[config.mk]
export PLATFORM = asap7
export DESIGN_NAME = udp_tx_frame_builder
export DESIGN_NICKNAME = d
export VERILOG_FILES = /design/src/rtl/udp_tx_frame_builder.sv
export SDC_FILE = /design/constraint.sdc
export NUM_CORES = 1
export LEC_CHECK = 0
export BUFFER_PORTS_ARGS = -buffer_cell BUFx4_ASAP7_75t_R
export CORE_MARGIN = 2.5
export CORE_UTILIZATION = 63
export CORNER = WC
export CTS_CLUSTER_SIZE = 24
export DETAILED_ROUTE_END_ITERATION = 16
export PLACE_DENSITY = 0.84
export SETUP_SLACK_MARGIN = 5.0
export SKIP_LAST_GASP = 1
export SYNTH_ARGS = -nofsm -noshare
export SYNTH_HDL_FRONTEND = slang
export SYNTH_SLANG_ARGS = --single-unit
[constraint.sdc]
# times in ps, capacitances in fF
create_clock -name clk -period 1880 [get_ports clk]
set_clock_uncertainty 5 [all_clocks]
set_input_delay 0 -clock clk [delete_from_list [all_inputs] [get_ports clk]]
set_output_delay 0 -clock clk [all_outputs]
set_load 1 [all_outputs]
[src/rtl/udp_tx_frame_builder.sv]
// Byte-serial Ethernet/IPv4/UDP frame builder feeding a MAC TX AXI-Stream port.
// Header and opcode are generated internally; payload is drained from an FWFT FIFO.
module udp_tx_frame_builder #(
  parameter logic [47:0] SRC_MAC  = 48'h02_00_00_00_00_50,
  parameter logic [47:0] DST_MAC  = 48'hFF_FF_FF_FF_FF_FF,
  parameter logic [31:0] SRC_IP   = {8'd192, 8'd168, 8'd1, 8'd50},
  parameter logic [31:0] DST_IP   = {8'd192, 8'd168, 8'd1, 8'd100},
  parameter logic [15:0] SRC_PORT = 16'd55556,
  parameter logic [15:0] DST_PORT = 16'd55555,
  parameter int unsigned MAX_LEN  = 1024
) (
  input  logic        clk,
  input  logic        rst,
  input  logic        tx_start,
  input  logic [10:0] tx_len,
  input  logic [11:0] tx_index,
  output logic        tx_busy,
  output logic        tx_err,
  input  logic [7:0]  fifo_dout,
  input  logic [10:0] fifo_count,
  output logic        fifo_rd_en,
  output logic [7:0]  m_axis_tdata,
  output logic        m_axis_tvalid,
  input  logic        m_axis_tready,
  output logic        m_axis_tlast
);

  localparam int unsigned CNT_W    = 11;
  localparam int unsigned ID_W     = 16;
  localparam int unsigned ACC_W    = 32;
  localparam logic [CNT_W-1:0] HDR_LAST = CNT_W'(44);
  localparam logic [CNT_W-1:0] MIN_LAST = CNT_W'(59);

  typedef enum logic [2:0] {
    IDLE,
    WAIT_DATA,
    CSUM,
    HDR,
    PAYLOAD,
    PAD
  } state_t;

  state_t             state_q, state_d;
  logic [CNT_W-1:0]   cnt_q, cnt_d;
  logic [CNT_W-1:0]   len_q, len_d;
  logic [11:0]        idx_q, idx_d;
  logic [ID_W-1:0]    id_q, id_d;
  logic [ACC_W-1:0]   acc_q, acc_d;
  logic [1:0]         cyc_q, cyc_d;
  logic               busy_q, busy_d;
  logic               err_q, err_d;
  logic               valid_q, valid_d;
  logic               last_q, last_d;
  logic [7:0]         data_q, data_d;

  logic [15:0]        tot_len, udp_len;
  logic [CNT_W-1:0]   pay_end, last_idx, cnt_inc;
  logic               hs, len_ok;
  logic [ACC_W-1:0]   hdr_sum;
  logic [7:0]         hdr_next, hdr_first;

  // Header byte at position i; the checksum field comes from the folded accumulator.
  function automatic logic [7:0] hdr_byte(input logic [10:0] i,
                                          input logic [15:0] tot,
                                          input logic [15:0] id,
                                          input logic [15:0] cs,
                                          input logic [15:0] udp,
                                          input logic [11:0] idx);
    int k;
    k = int'(i);
    hdr_byte = 8'h00;
    if (k < 6)                 hdr_byte = 8'(DST_MAC >> (8 * (5 - k)));
    else if (k < 12)           hdr_byte = 8'(SRC_MAC >> (8 * (11 - k)));
    else if (k >= 26 && k < 30) hdr_byte = 8'(SRC_IP >> (8 * (29 - k)));
    else if (k >= 30 && k < 34) hdr_byte = 8'(DST_IP >> (8 * (33 - k)));
    else begin
      case (k)
        12:      hdr_byte = 8'h08;
        14:      hdr_byte = 8'h45;
        16:      hdr_byte = tot[15:8];
        17:      hdr_byte = tot[7:0];
        18:      hdr_byte = id[15:8];
        19:      hdr_byte = id[7:0];
        20:      hdr_byte = 8'h40;
        22:      hdr_byte = 8'h40;
        23:      hdr_byte = 8'h11;
        24:      hdr_byte = cs[15:8];
        25:      hdr_byte = cs[7:0];
        34:      hdr_byte = SRC_PORT[15:8];
        35:      hdr_byte = SRC_PORT[7:0];
        36:      hdr_byte = DST_PORT[15:8];
        37:      hdr_byte = DST_PORT[7:0];
        38:      hdr_byte = udp[15:8];
        39:      hdr_byte = udp[7:0];
        42:      hdr_byte = 8'hFE;
        43:      hdr_byte = {4'hD, idx[11:8]};
        44:      hdr_byte = idx[7:0];
        default: hdr_byte = 8'h00;
      endcase
    end
  endfunction

  assign tot_len  = 16'(len_q) + 16'd31;
  assign udp_len  = 16'(len_q) + 16'd11;
  assign pay_end  = len_q + HDR_LAST;
  assign last_idx = (pay_end < MIN_LAST) ? MIN_LAST : pay_end;
  assign cnt_inc  = cnt_q + CNT_W'(1);
  assign hs       = valid_q & m_axis_tready;
  assign len_ok   = (tx_len != 11'd0) && (32'(tx_len) <= MAX_LEN);

  // Ten header words with the checksum word taken as zero.
  assign hdr_sum = 32'h0000_4500 + 32'(tot_len) + 32'(id_q) + 32'h0000_4000 +
                   32'h0000_4011 + 32'(SRC_IP[31:16]) + 32'(SRC_IP[15:0]) +
                   32'(DST_IP[31:16]) + 32'(DST_IP[15:0]);

  assign hdr_next  = hdr_byte(cnt_inc, tot_len, id_q, acc_q[15:0], udp_len, idx_q);
  assign hdr_first = hdr_byte(CNT_W'(0), tot_len, id_q, acc_q[15:0], udp_len, idx_q);

  assign tx_busy       = busy_q;
  assign tx_err        = err_q;
  assign m_axis_tvalid = valid_q;
  assign m_axis_tlast  = last_q;
  // Payload bytes pass straight from the FWFT head so each pop exposes the next byte.
  assign m_axis_tdata  = (state_q == PAYLOAD) ? fifo_dout : data_q;
  assign fifo_rd_en    = (state_q == PAYLOAD) & valid_q & m_axis_tready;

  always_ff @(posedge clk or posedge rst) begin
    if (rst) begin
      state_q <= IDLE;
      cnt_q   <= '0;
      len_q   <= '0;
      idx_q   <= '0;
      id_q    <= '0;
      acc_q   <= '0;
      cyc_q   <= '0;
      busy_q  <= 1'b0;
      err_q   <= 1'b0;
      valid_q <= 1'b0;
      last_q  <= 1'b0;
      data_q  <= '0;
    end else begin
      state_q <= state_d;
      cnt_q   <= cnt_d;
      len_q   <= len_d;
      idx_q   <= idx_d;
      id_q    <= id_d;
      acc_q   <= acc_d;
      cyc_q   <= cyc_d;
      busy_q  <= busy_d;
      err_q   <= err_d;
      valid_q <= valid_d;
      last_q  <= last_d;
      data_q  <= data_d;
    end
  end

  always_comb begin
    state_d = state_q;
    cnt_d   = cnt_q;
    len_d   = len_q;
    idx_d   = idx_q;
    id_d    = id_q;
    acc_d   = acc_q;
    cyc_d   = cyc_q;
    busy_d  = busy_q;
    err_d   = 1'b0;
    valid_d = valid_q;
    last_d  = last_q;
    data_d  = data_q;

    case (state_q)
      IDLE: begin
        if (tx_start) begin
          if (len_ok) begin
            len_d   = tx_len;
            idx_d   = tx_index;
            busy_d  = 1'b1;
            state_d = WAIT_DATA;
          end else begin
            err_d = 1'b1;
          end
        end
      end
      // Whole payload must be buffered so tvalid never drops mid-frame.
      WAIT_DATA: begin
        if (fifo_count >= len_q) begin
          state_d = CSUM;
          cyc_d   = 2'd0;
        end
      end
      CSUM: begin
        cyc_d = cyc_q + 2'd1;
        case (cyc_q)
          2'd0:    acc_d = hdr_sum;
          2'd1,
          2'd2:    acc_d = {16'h0000, acc_q[15:0]} + {16'h0000, acc_q[31:16]};
          default: begin
            acc_d   = {16'h0000, ~acc_q[15:0]};
            state_d = HDR;
            cnt_d   = '0;
            valid_d = 1'b1;
            last_d  = 1'b0;
            data_d  = hdr_first;
          end
        endcase
      end
      HDR: begin
        if (hs) begin
          cnt_d = cnt_inc;
          if (cnt_q == HDR_LAST) begin
            state_d = PAYLOAD;
            data_d  = 8'h00;
          end else begin
            data_d = hdr_next;
          end
        end
      end
      PAYLOAD, PAD: begin
        if (hs) begin
          if (last_q) begin
            state_d = IDLE;
            valid_d = 1'b0;
            last_d  = 1'b0;
            busy_d  = 1'b0;
            cnt_d   = '0;
            data_d  = 8'h00;
            id_d    = id_q + ID_W'(1);
          end else begin
            cnt_d  = cnt_inc;
            last_d = (cnt_inc == last_idx);
            if (state_q == PAYLOAD && cnt_q == pay_end) begin
              state_d = PAD;
              data_d  = 8'h00;
            end
          end
        end
      end
      default: state_d = IDLE;
    endcase
  end

endmodule

==> Yosys cells after proc, flatten, opt, wreduce, memory -nomap -nowiden <==
Cells that the tools add are included.
{ "classes": {"n_reduce_logical": 25, "n_addsub": 19, "n_shift": 4, "magnitude_cmp": 9, "n_mux": 46, "eq_ne": 39, "bitwise_logic": 4} }
{ "op_table": {"columns": ["cell", "count"], "rows": [
  ["8-bit one-hot mux with 18 select lines", 1],
  ["11-bit by 6-bit equality test with 1-bit output (second input constant)", 10],
  ["11-bit by 5-bit equality test with 1-bit output (second input constant)", 9],
  ["8-bit 2-to-1 mux", 11],
  ["32-bit by 32-bit right shift with 8-bit output (first input constant)", 2],
  ["11-bit 2-to-1 mux", 5],
  ["48-bit by 32-bit right shift with 8-bit output (first input constant)", 1],
  ["23-bit one-hot mux with 2 select lines", 1],
  ["42-bit by 32-bit right shift with 8-bit output (first input constant)", 1],
  ["16-bit by 16-bit adder with 17-bit output", 2],
  ["11-bit one-hot mux with 3 select lines", 1],
  ["3-bit 2-to-1 mux", 9],
  ["8-bit one-hot mux with 3 select lines", 1],
  ["22-bit by 9-bit adder with 23-bit output (second input constant)", 1],
  ["21-bit by 16-bit adder with 22-bit output (second input constant)", 1],
  ["11-bit equality test", 2],
  ["11-bit by 4-bit equality test with 1-bit output (second input constant)", 2],
  ["11-bit by 5-bit greater-or-equal comparator with 1-bit output (second input constant)", 2],
  ["11-bit by 6-bit less-than comparator with 1-bit output (second input constant)", 2],
  ["20-bit by 9-bit adder with 21-bit output (second input constant)", 1],
  ["19-bit by 16-bit adder with 20-bit output (second input constant)", 1],
  ["18-bit by 15-bit adder with 19-bit output (second input constant)", 1],
  ["17-bit by 15-bit adder with 18-bit output (second input constant)", 1],
  ["15-bit by 12-bit adder with 16-bit output (first input constant)", 1],
  ["42 further kinds", 77]
]} }
{ "totals": {"regBits": 99, "elab_cells": 158, "inputBits": 46, "output_inout_bits": 13} }

==> Logic depth before layout (Yosys ltp) <==
Gate-level depths: netlist of run 1.
{ "logic_depth": {"word_depth": 11, "mapped_depth": 17, "depth_no_buf": 16} }

==> Worst setup path after synthesis of run 1 <==
OpenSTA, ideal clock, no wires.
{ "synth_timing": {"path_type": "register -> register", "start": "reg len_q[0]", "end": "reg acc_q[12]", "period_less_slack_ps": 813.3, "t_required_ps": 1835.8, "path_stages_with_launch": 17, "setup_ps": 39.2, "path_slack_ps": 1066.7, "arrival_ps": 769.0, "path_buffers": 0, "cell_sequence": "DFFASRHQNx1 > AND2x2 > XNOR2x2 > XNOR2x2 > FAx1 > INVx1 > FAx1 > INVx1 > OA22x2 > AOI221x1 > OR5x1 > OA211x2 > AOI21x1 > FAx1 > INVx1 > AO21x1 > AOI22x1"} }
{ "synth_via": {"elab_chain_len": 10} }
{ "synth_rtl": {"columns": ["item", "line_no", "source"], "rows": [
  ["from (decl)", "45", "logic [CNT_W-1:0] len_q, len_d;"],
  ["from (signal assigned)", "144", "len_q <= len_d;"],
  ["11-bit by 5-bit adder with 12-bit output", "103", "assign tot_len = 16'(len_q) + 16'd31;"],
  ["15-bit by 12-bit adder with 16-bit output", "112", "assign hdr_sum = 32'h0000_4500 + 32'(tot_len) + 32'(id_q) + 32'h0000_4000 +"],
  ["16-bit by 16-bit adder with 17-bit output", "112", null],
  ["17-bit by 15-bit adder with 18-bit output", "112", null],
  ["18-bit by 15-bit adder with 19-bit output", "112", null],
  ["19-bit by 16-bit adder with 20-bit output", "113", "32'h0000_4011 + 32'(SRC_IP[31:16]) + 32'(SRC_IP[15:0]) +"],
  ["20-bit by 9-bit adder with 21-bit output", "113", null],
  ["21-bit by 16-bit adder with 22-bit output", "113", null],
  ["22-bit by 9-bit adder with 23-bit output", "114", "32'(DST_IP[31:16]) + 32'(DST_IP[15:0]);"],
  ["23-bit one-hot mux with 2 select lines", "193", "case (cyc_q)"],
  ["to (signal assigned)", "134", "acc_q <= '0;"],
  ["to (signal assigned)", "147", "acc_q <= acc_d;"],
  ["to (decl)", "48", "logic [ACC_W-1:0] acc_q, acc_d;"]
]} }
Every way passes these cells.
A chain may end at the register's enable or synchronous reset.

==> Final worst setup path of run 1 <==
Ends and elaborated chain as after synthesis.

==> results_dict.tcl, run 1 <==
set metrics [dict create \
    max-cap-violations 0 \
    dp_hpwl_um 2280 \
    r2r_cells 16 \
    routedWlPerCell_um 2.52 \
    cts_num_sinks 85 \
    die_w_um 18.8 \
    reg2reg_from "len_q[0]" \
    grt_overflow 0 \
    synthArstFlopShare 1.00 \
    setup_violations 0 \
    nets 1155 \
    internal-power_w 0.0000420 \
    status "finished clean" \
    syn_area_sq_um 121 \
    power_frac_comb 0.125 \
    drtPass1Iterations 4 \
    pwr-share-clk 0.412 \
    ys_seq_area_frac 0.267 \
    min_period_ps 930 \
    max_slew.worst_pin.slew_ps 245 \
    critPathCaptureType "flop" \
    r2r_slack_ps 950 \
    ant_nets 0 \
    worstPathRequired_ps 1938 \
    ys_seq_elements 85 \
    crit_end "acc_q[12]" \
    arrival_ps 989 \
    fmax_ghz 1.07 \
    seqPwrFrac 0.464 \
    antenna_cells 0 \
    start_util 0.650 \
    cts_setup_buffers 0 \
    grt_max_degree 57 \
    ctsHoldBuffers 70 \
    drc_errors 0 \
    core_area_sq_um 186 \
    finalHoldViolCount 0 \
    drv_slew 0 \
    initialDrtViolationCount 250 \
    totalWireLength_um 3050 \
    mostFrequentLayoutCells "85 x DFFASRHQNx1, 85 x TIEHIx1, 78 x BUFx2, 75 x XNOR2x2, 75 x AO21x1" \
    final_util 0.729 \
    yosysUniqueCellTypes 49 \
    dieArea_sq_um 355 \
    synth_flop_cell "DFFASRHQNx1" \
    grt.total_usage 0.0991 \
    cts_buffer_depth 2 \
    cts_root_buffer "BUFx4" \
    grt_pass1_wl_um 4610 \
    r2r_end "acc_q[12]" \
    startpoint_type "flop" \
    dr_total_vias 9899 \
    area_growth_pct 12.1 \
    finalSetupTns_ps 0 \
    finalCritPeriodShare 0.495 \
    slew-limit-headroom 0.233 \
    avgSynthCellArea_sq_um 0.128 \
    drive_gt1_frac 0.389 \
    rows 50 \
    dieHeight_um 18.8 \
    cts_buffers 9 \
    hp-class "in2reg" \
    yosys_warnings 1 \
    cts_max_level 3 \
    p_switching_w 0.0000177 \
    clk_latency_ps 99 \
    max-vdd-ir-drop_v 0.000240 \
    p_per_area_nw_per_um2 455 \
    vias_per_cell 8.19 \
    netlist_instances 942 \
    rsz0062_at_grt "no" \
    clkTransAtPathRegs_ps 41 \
    routabilityCongestion 0.628 \
    io_pins 59 \
    numPortBuffers 58 \
    switching_share 0.287 \
    power_leakage_nw 1840 \
    placed_cells 1123 \
    worstSetupStartpoint "len_q[0]" \
    fin_cells 1209 \
    path_class "reg2reg" \
    grt_pass1_vias 8512 \
    ctsResizeCount 0 \
    cts_tree "done" \
    worst-path-max-fanout 15 \
]
## cell usage after synthesis, drive strengths merged, types with 6 or more instances
master	n	share of area
AO32	20	0.019
OR5	13	0.013
OA211	13	0.013
OAI22	13	0.016
XNOR2	77	0.10
NAND2	56	0.042
OAI21	27	0.026
XOR2	23	0.031
NOR2	45	0.033
AND4	27	0.023
BUF	67	0.043
DFFASRHQN	85	0.27
AND2	46	0.034
AOI211	8	0.012
INV	76	0.028
AND3	46	0.034
AO22	7	0.0076
AO21	75	0.054
OA22	6	0.0072
AO221	12	0.014
OR2	29	0.021
AND5	6	0.0087
AOI21	11	0.011
OR4	24	0.020
OR3	36	0.026
MAJ	10	0.011
OA21	61	0.052
## critical path, stage by stage, from the launching register on
cell         delay [ps]
DFFASRHQNx1         175
AND2x2               67
XNOR2x2              69
XNOR2x2              52
FAx1                 28
INVx1                40
FAx1                 47
INVx1                37
OA22x2               40
AOI221x1             26
OR5x1                76
OA211x2              68
AOI21x1              27
FAx1                 59
INVx1                21
AO21x1               37
AOI22x1              21
## flip-flops by register name, indices dropped and copies added (netlist names), 2 cells and up
register / flops
acc_q: 18
cnt_q: 11
cyc_q: 2
data_q: 8
id_q: 16
idx_q: 12
len_q: 11
state_q: 3
## layout make-up
| type | count | area (sq um) |
|---|---|---|
| well taps | 100 | 2.92 |
| clock inverters | 3 | 0.248 |
| multi-input cells | 713 | 80.0 |
| repair buffers | 135 | 11.5 |
| clock buffers | 12 | 1.34 |
| flip-flops and latches | 85 | 32.2 |
| fillers | 980 | 50.4 |
| tie cells | 85 | 3.72 |
| inverters | 76 | 3.44 |
## power groups by stage
stage	Sequential (W)	Combinational, W	Clock, W
5_1_grt	0.0000285	0.00000798	0.0000268
3_5_place_dp	0.0000295	0.00000610	0
2_1_floorplan	0.0000296	0.00000369	0
6_report	0.0000285	0.00000767	0.0000254
3_3_place_gp	0.0000295	0.00000607	0
4_1_cts	0.0000286	0.00000747	0.0000253
## metal layers
layer	global-route usage	wire, um	vias up
M7	0	0	-
M6	0	0	0
M5	0.0196	56	0
M4	0.0394	462	51
M3	0.199	1500	862
M2	0.222	1040	5412
M1	-	-	3574
## through the flow
step / setup WS [ps] / instance area, sq um / total power [W] / hold slack, ps
after detailed placement: 959 / 129 / 0.0000356 / 47.2
final: 950 / 135 / 0.0000616 / 15.5
after floorplan: 1067 / 125 / 0.0000333 / 9.85
after CTS: 955 / 135 / 0.0000613 / 3.74
after global placement: 975 / 129 / 0.0000356 / 46.9
after global routing: 924 / 135 / 0.0000633 / 6.87
## how the worst min path moves through the flow
stage,from,to,slack [ps],cells after the start
2_1_floorplan,tx_len[1],len_q[1],10,1
3_3_place_gp,tx_index[0],idx_q[0],47,2
3_5_place_dp,tx_index[5],idx_q[5],47,2
4_1_cts,rst,acc_q[12],4,4
5_1_grt,tx_start,tx_err,7,3
6_report,tx_start,tx_err,15,3
## cells by family after synthesis
kind of cell | count (synthesis) | share of synthesized area
buffers and inverters | 143 | 0.0707
adder cells (fa/ha/maj) | 14 | 0.0176
XOR/XNOR | 100 | 0.133
AND/OR/NAND/NOR | 333 | 0.261
AO/OA/AOI/OAI | 266 | 0.250
other | 1 | 0.000362
flip-flops | 85 | 0.267
Power figures use the tool's default switching activity.
==> run 2: changes to the inputs <==
- ABC_AREA: not set -> 1
- clock period: 1880 -> 940 ps (I/O delays scaled with it)
==> run 2 against run 1 <==
Against the previous run:
- the run now ends with negative hold slack unresolved
- combinational power rose to 63 times the previous value
- area after synthesis grew 10%
- first-iteration DRC count up 10%
- sequential power grew to 5.1 times the previous value
- synthesized cell count rose by 18%
- via count rose by 5.3%
- routed wire length up 4.5%
==> results_dict.tcl, run 2 <==
set metrics [dict create \
    synthAdderAreaFrac 0.0120 \
    slew-limit-headroom 0.201 \
    grt_pass1_wl_um 4930 \
    clk_latency_ps 98 \
    routedWlPerCell_um 2.26 \
    finalCritPeriodShare 0.952 \
    io_pins 59 \
    path_class "reg2reg" \
    cts_root_buffer "BUFx4" \
    drtPass1Iterations 4 \
    mostFrequentLayoutCells "169 x NOR2x1, 157 x INVx1, 115 x NAND2x1, 85 x DFFASRHQNx1, 85 x TIEHIx1" \
    largest_register_ffs 18 \
    regMostFlops "acc_q" \
    cts_num_sinks 85 \
    finalSetupTns_ps 0 \
    synth_comb_area_leader "simple AND/OR/NAND/NOR gates" \
    worstPathRequired_ps 995 \
    start_util 0.643 \
    cp_common_cell "FAx1" \
    die_w_um 19.5 \
    synthXorXnorAreaFrac 0.0831 \
    synthArstFlopShare 1.00 \
    max-cap-violations 0 \
    clkTransAtPathRegs_ps 38 \
    area_growth_pct 12.4 \
    synth-simple-area-share 0.350 \
    rows 53 \
    setup_violations 0 \
    dr_total_vias 10400 \
    final_common_cell "NOR2x1" \
    cpPeakStageDelay_ps 123 \
    numPortBuffers 58 \
    core_area_sq_um 207 \
    r2r_cells 19 \
    dp_hpwl_um 2520 \
    totalWireLength_um 3190 \
    crit_slowest_cell "DFFASRHQNx1" \
    routabilityCongestion 0.657 \
    syn_area_sq_um 133 \
    arrival_ps 950 \
    vias_per_cell 7.39 \
    finalHoldViolCount 1 \
    crit_chain "NAND2x2 -> INVx1 -> NOR2x1 -> XOR2x2 -> AO21x1 -> FAx1 -> INVx1 -> FAx1 -> AOI21x1 -> OAI21x1 -> NAND2x1 -> NAND2x1 -> AOI21x1 -> OR3x1 -> AND2x2 -> FAx1 -> XOR2x2 -> AO21x1 -> OAI22x1" \
    fmax_ghz 1.12 \
    dieArea_sq_um 382 \
    ys_seq_area_frac 0.242 \
    yosysUniqueCellTypes 42 \
    fin_hold_ws_ps -0.313 \
    hp-class "in2async" \
    rsz0062_at_grt "no" \
    power_leakage_nw 1560 \
    netlist_instances 1115 \
    ant_nets 0 \
    synth-compound-area-share 0.231 \
    dieHeight_um 19.5 \
    grt_overflow 0 \
    nets 1351 \
    ys_top_cells_by_count "169 x NOR2x1, 158 x INVx1, 115 x NAND2x1, 85 x DFFASRHQNx1, 80 x AO21x1" \
    drc_errors 0 \
    worst-path-max-fanout 4 \
    yosysTopAreaCell "DFFASRHQNx1" \
    fill_cells 1085 \
    synth_flop_cell "DFFASRHQNx1" \
    initialDrtViolationCount 275 \
    post-synth-top-count-cell "NOR2x1" \
    cts_buffer_depth 2 \
    cts_tree "done" \
    avgSynthCellArea_sq_um 0.119 \
    antenna_cells 0 \
    reg_top3 "acc_q x18, id_q x16, idx_q x12" \
    synth_top_area_share 0.242 \
    min_period_ps 895 \
    ctsResizeCount 0 \
    status "complete, but fails checks" \
    cts_buffers 9 \
    yosys_warnings 1 \
    critPathBufInv 2 \
    p_per_area_nw_per_um2 4550 \
    grt_max_degree 53 \
    ys_seq_elements 85 \
    max-vdd-ir-drop_v 0.00185 \
    synthTopCellsByArea "DFFASRHQNx1 24%, NOR2x1 11%, XOR2x2 7.6%, NAND2x1 7.6%, AO21x1 5.3%" \
    cp_top_family "simple AND/OR/NAND/NOR gates" \
    drive_gt1_frac 0.248 \
    grt.total_usage 0.0994 \
    cp_num_cells 19 \
    violations "negative hold slack" \
    startpoint_type "flop" \
    drv_slew 0 \
    max_slew.worst_pin.slew_ps 256 \
    critPathCaptureType "flop" \
    grt_pass1_vias 9191 \
    power_w 0.000682 \
    cts_max_level 3 \
]
## run 2: layout make-up
| class | instances | area, sq um | area share |
|---|---|---|---|
| Multi-Input combinational cell | 821 | 90.0 | 0.601 |
| Sequential cell | 85 | 32.2 | 0.215 |
| Timing Repair Buffer | 135 | 11.5 | 0.0771 |
| Inverter | 164 | 7.33 | 0.0490 |
| Tie cell | 85 | 3.72 | 0.0248 |
| Tap cell | 106 | 3.09 | 0.0207 |
| Clock buffer | 13 | 1.57 | 0.0105 |
| Clock inverter | 2 | 0.175 | 0.00117 |
## run 2: power by group
part            total, W  switching (W)  internal [W]
clock          0.0000538      0.0000288     0.0000249
combinational   0.000482       0.000274      0.000207
sequential      0.000145      0.0000338      0.000111
## run 2: cells by family (layout without fill, tap and decap cells)
family	Yosys count	in the layout
AO/OA/AOI/OAI	273	273
flip-flops	85	85
AND/OR/NAND/NOR	469	469
adder cells (fa/ha/maj)	10	10
XOR/XNOR	69	69
other	1	85
buffers and inverters	208	314
## run 2: path summary, 6_finish.rpt
path / startpoint / to / slack, ps
worst max-delay path: len_q[0] / acc_q[13] / 45
worst min-delay path: rst / m_axis_tvalid / -0.3
worst max register to register: len_q[0] / acc_q[13] / 45
worst min register to register: acc_q[5] / acc_q[5] / 80
max in group asynchronous: rst / len_q[0] / 715
min in group clk: tx_index[9] / idx_q[9] / 14
## run 2: worst min-delay path, cell delays in order
cell and delay [ps]:
BUFx2 23, BUFx4 37, BUFx2 32, INVx4 62
## run 2: timing repair
action | in CTS | in global routing
endpoints found under the setup margin | 0 | 1
setup buffers | 0 | 1
hold buffers | 62 | 0
hold endpoints to repair | 76 | 0
## run 2: metal layers
metal  global-route usage  wire length, um  part of all wire
M2                  0.222             1090              0.34
M6                      0                0                 0
M5                 0.0219               75             0.024
M3                  0.208             1600              0.50
M7                      0                0                 0
M4                 0.0286              417              0.13
## run 2: metrics by stage
| stage | setup WS [ps] | cells | util | cell area [sq um] | hold WS (ps) |
|---|---|---|---|---|---|
| 6_report | 44.7 | 1411 | 0.723 | 150 | -0.313 |
| 5_1_grt | 7.40 | 1411 | 0.723 | 150 | 1.87 |
| 4_1_cts | 44.6 | 1410 | 0.722 | 150 | 1.27 |
| 3_5_place_dp | 50.0 | 1333 | 0.692 | 143 | 43.6 |
| 3_3_place_gp | 62.3 | 1333 | 0.692 | 143 | 43.2 |
| 2_1_floorplan | 45.0 | 1199 | - | 137 | 5.59 |
==> run 3: changes to the inputs <==
- MAX_ROUTING_LAYER: not set -> M5
==> run 3 against run 2 <==
Against the previous run:
- the flow still finishes with violations (negative hold slack)
- register-to-register slack improved by 5 ps
- sequential share of layout area about the same
- clock power up 6.7%
- via count shrank 0.70%
- cell area grew 0.15%
- sequential cell count is the same
- routed wire length up 0.50%
- power grew 0.87%
- critical endpoint unchanged
- largest power group unchanged
==> results_dict.tcl, run 3 (synthesis results as in run 2) <==
set metrics [dict create \
    area_growth_pct 12.6 \
    cpPeakStageDelay_ps 125 \
    hp-class "in2async" \
    grt_max_degree 53 \
    path_class "reg2reg" \
    power_leakage_nw 1570 \
    routabilityCongestion 0.762 \
    dieArea_sq_um 382 \
    finalHoldViolCount 16 \
    cp_top_family "simple AND/OR/NAND/NOR gates" \
    dpl_cell_area_sq_um 143 \
    dp_hpwl_um 2500 \
    grt.total_usage 0.130 \
    startpoint_type "flop" \
    wl_m3_um 1630 \
    fin_hold_ws_ps -3.09 \
    status "complete, but fails checks" \
    cts_buffers 9 \
    max-cap-violations 0 \
    dp_slack_ps 49.0 \
    arrival_ps 947 \
    crit_chain "NAND2x2 -> INVx1 -> NOR2x1 -> XOR2x2 -> AO21x1 -> FAx1 -> INVx1 -> FAx1 -> AOI21x1 -> OAI21x1 -> NAND2x1 -> NAND2x1 -> AOI21x1 -> OR3x1 -> AND2x2 -> FAx1 -> XOR2x2 -> AO21x1 -> OAI22x1" \
    totalWireLength_um 3200 \
    rsz0062_at_grt "no" \
    finalSetupTns_ps 0 \
    worstPathRequired_ps 997 \
    cts_buffer_depth 2 \
    cts_num_sinks 85 \
    antenna_cells 0 \
    drc_errors 0 \
    nets 1352 \
    vias_per_cell 7.33 \
    ant_nets 0 \
    initialDrtViolationCount 302 \
    drt-m2-wl_um 1100 \
    violations "negative hold slack" \
    grt_pass1_vias 9092 \
    clk_latency_ps 98 \
    ctsResizeCount 0 \
    multi_input_comb_area_sq_um 90.0 \
    regMostFlops "acc_q" \
    final_util 0.724 \
    drtPass1Iterations 4 \
    clkTransAtPathRegs_ps 43 \
    placed_cells 1333 \
    max-vdd-ir-drop_v 0.00166 \
    routedWlPerCell_um 2.27 \
    p_per_area_nw_per_um2 4590 \
    cts_max_level 3 \
    fmax_ghz 1.12 \
    finalCritPeriodShare 0.947 \
    mostFrequentLayoutCells "169 x NOR2x1, 157 x INVx1, 115 x NAND2x1, 85 x DFFASRHQNx1, 85 x TIEHIx1" \
    cp_num_cells 19 \
    io_pins 59 \
    fin_cells 1413 \
    core_area_sq_um 207 \
    die_w_um 19.5 \
    critPathBufInv 2 \
    drv_slew 0 \
    dieHeight_um 19.5 \
    worst-path-max-fanout 4 \
    drive_gt1_frac 0.249 \
    largest_register_ffs 18 \
    final_common_cell "NOR2x1" \
    grt_pass1_wl_um 4910 \
    worst_slack_ps 49.7 \
    setup_violations 0 \
    grt_overflow 0 \
    crit_slowest_cell "DFFASRHQNx1" \
    reg_top3 "acc_q x18, id_q x16, idx_q x12" \
    r2r_cells 19 \
    cts_root_buffer "BUFx4" \
    max_slew.worst_pin.slew_ps 255 \
    wl_m4_um 427 \
    slew-limit-headroom 0.205 \
    start_util 0.643 \
    cts_tree "done" \
    seq_area_sq_um 32.2 \
    fill_cells 1077 \
    cp_common_cell "FAx1" \
    numPortBuffers 58 \
    rows 53 \
    min_period_ps 890 \
    dr_total_vias 10400 \
    design_area_sq_um 150 \
    critPathCaptureType "flop" \
]
[run 3: cell count changes in the layout (fill, tap and decap cells not counted)]
cell / before / now
INVx6: 0 / 1
BUFx2: 78 / 79
BUFx8: 1 / 0
INVx5: 0 / 1
INVx4: 3 / 1
INVx3: 2 / 3
BUFx10: 2 / 3
[run 3: layout make-up]
type / count / share of cell area
Clock inverter: 3 / 0.00195
Clock buffer: 13 / 0.0107
Tap cell: 106 / 0.0206
Timing Repair Buffer: 136 / 0.0774
Inverter: 164 / 0.0489
Multi-Input combinational cell: 821 / 0.601
Tie cell: 85 / 0.0248
Sequential cell: 85 / 0.215
[run 3: final timing paths]
path / from / slack [ps] / to
worst max-delay path: len_q[0] / 50 / acc_q[13]
worst min register to register: acc_q[5] / 78 / acc_q[5]
min in group clk: tx_index[5] / 13 / idx_q[5]
worst min-delay path: rst / -3 / m_axis_tvalid
worst max register to register: len_q[0] / 50 / acc_q[13]
max in group asynchronous: rst / 718 / len_q[3]
[run 3: timing repair]
| item | 4_1_cts | 5_1_grt |
|---|---|---|
| endpoints found under the setup margin | 0 | 1 |
| hold endpoints to repair | 76 | 0 |
| setup buffers | 0 | 2 |
| hold buffers | 62 | 0 |
[run 3: stage by stage]
stage	hold slack [ps]	power, W
global route	0.139	0.000714
finish	-3.09	0.000687
global placement	43.2	0.000607
floorplan	5.59	0.000553
detailed placement	43.7	0.000614
CTS	0.233	0.000679
[run 3: per-layer routing]
| layer | share of wire | vias up | track usage |
|---|---|---|---|
| M7 | 0 | - | - |
| M6 | 0 | 0 | - |
| M5 | 0.016 | 0 | 0.0165 |
| M4 | 0.13 | 49 | 0.0253 |
| M3 | 0.51 | 789 | 0.212 |
| M2 | 0.34 | 5597 | 0.226 |
| M1 | - | 3918 | - |
[run 3: power by group]
group,total [W],leakage (nW),switching [W],internal [W]
logic,0.000484,1340,0.000274,0.000209
clock network,0.0000574,33.5,0.0000311,0.0000263
registers,0.000146,196,0.0000341,0.000111
total,0.000687,1570,0.000339,0.000347
[run 3: worst min-delay path, cell delays in order]
cell	delay, ps
BUFx2	23
BUFx4	37
BUFx2	32
INVx4	63
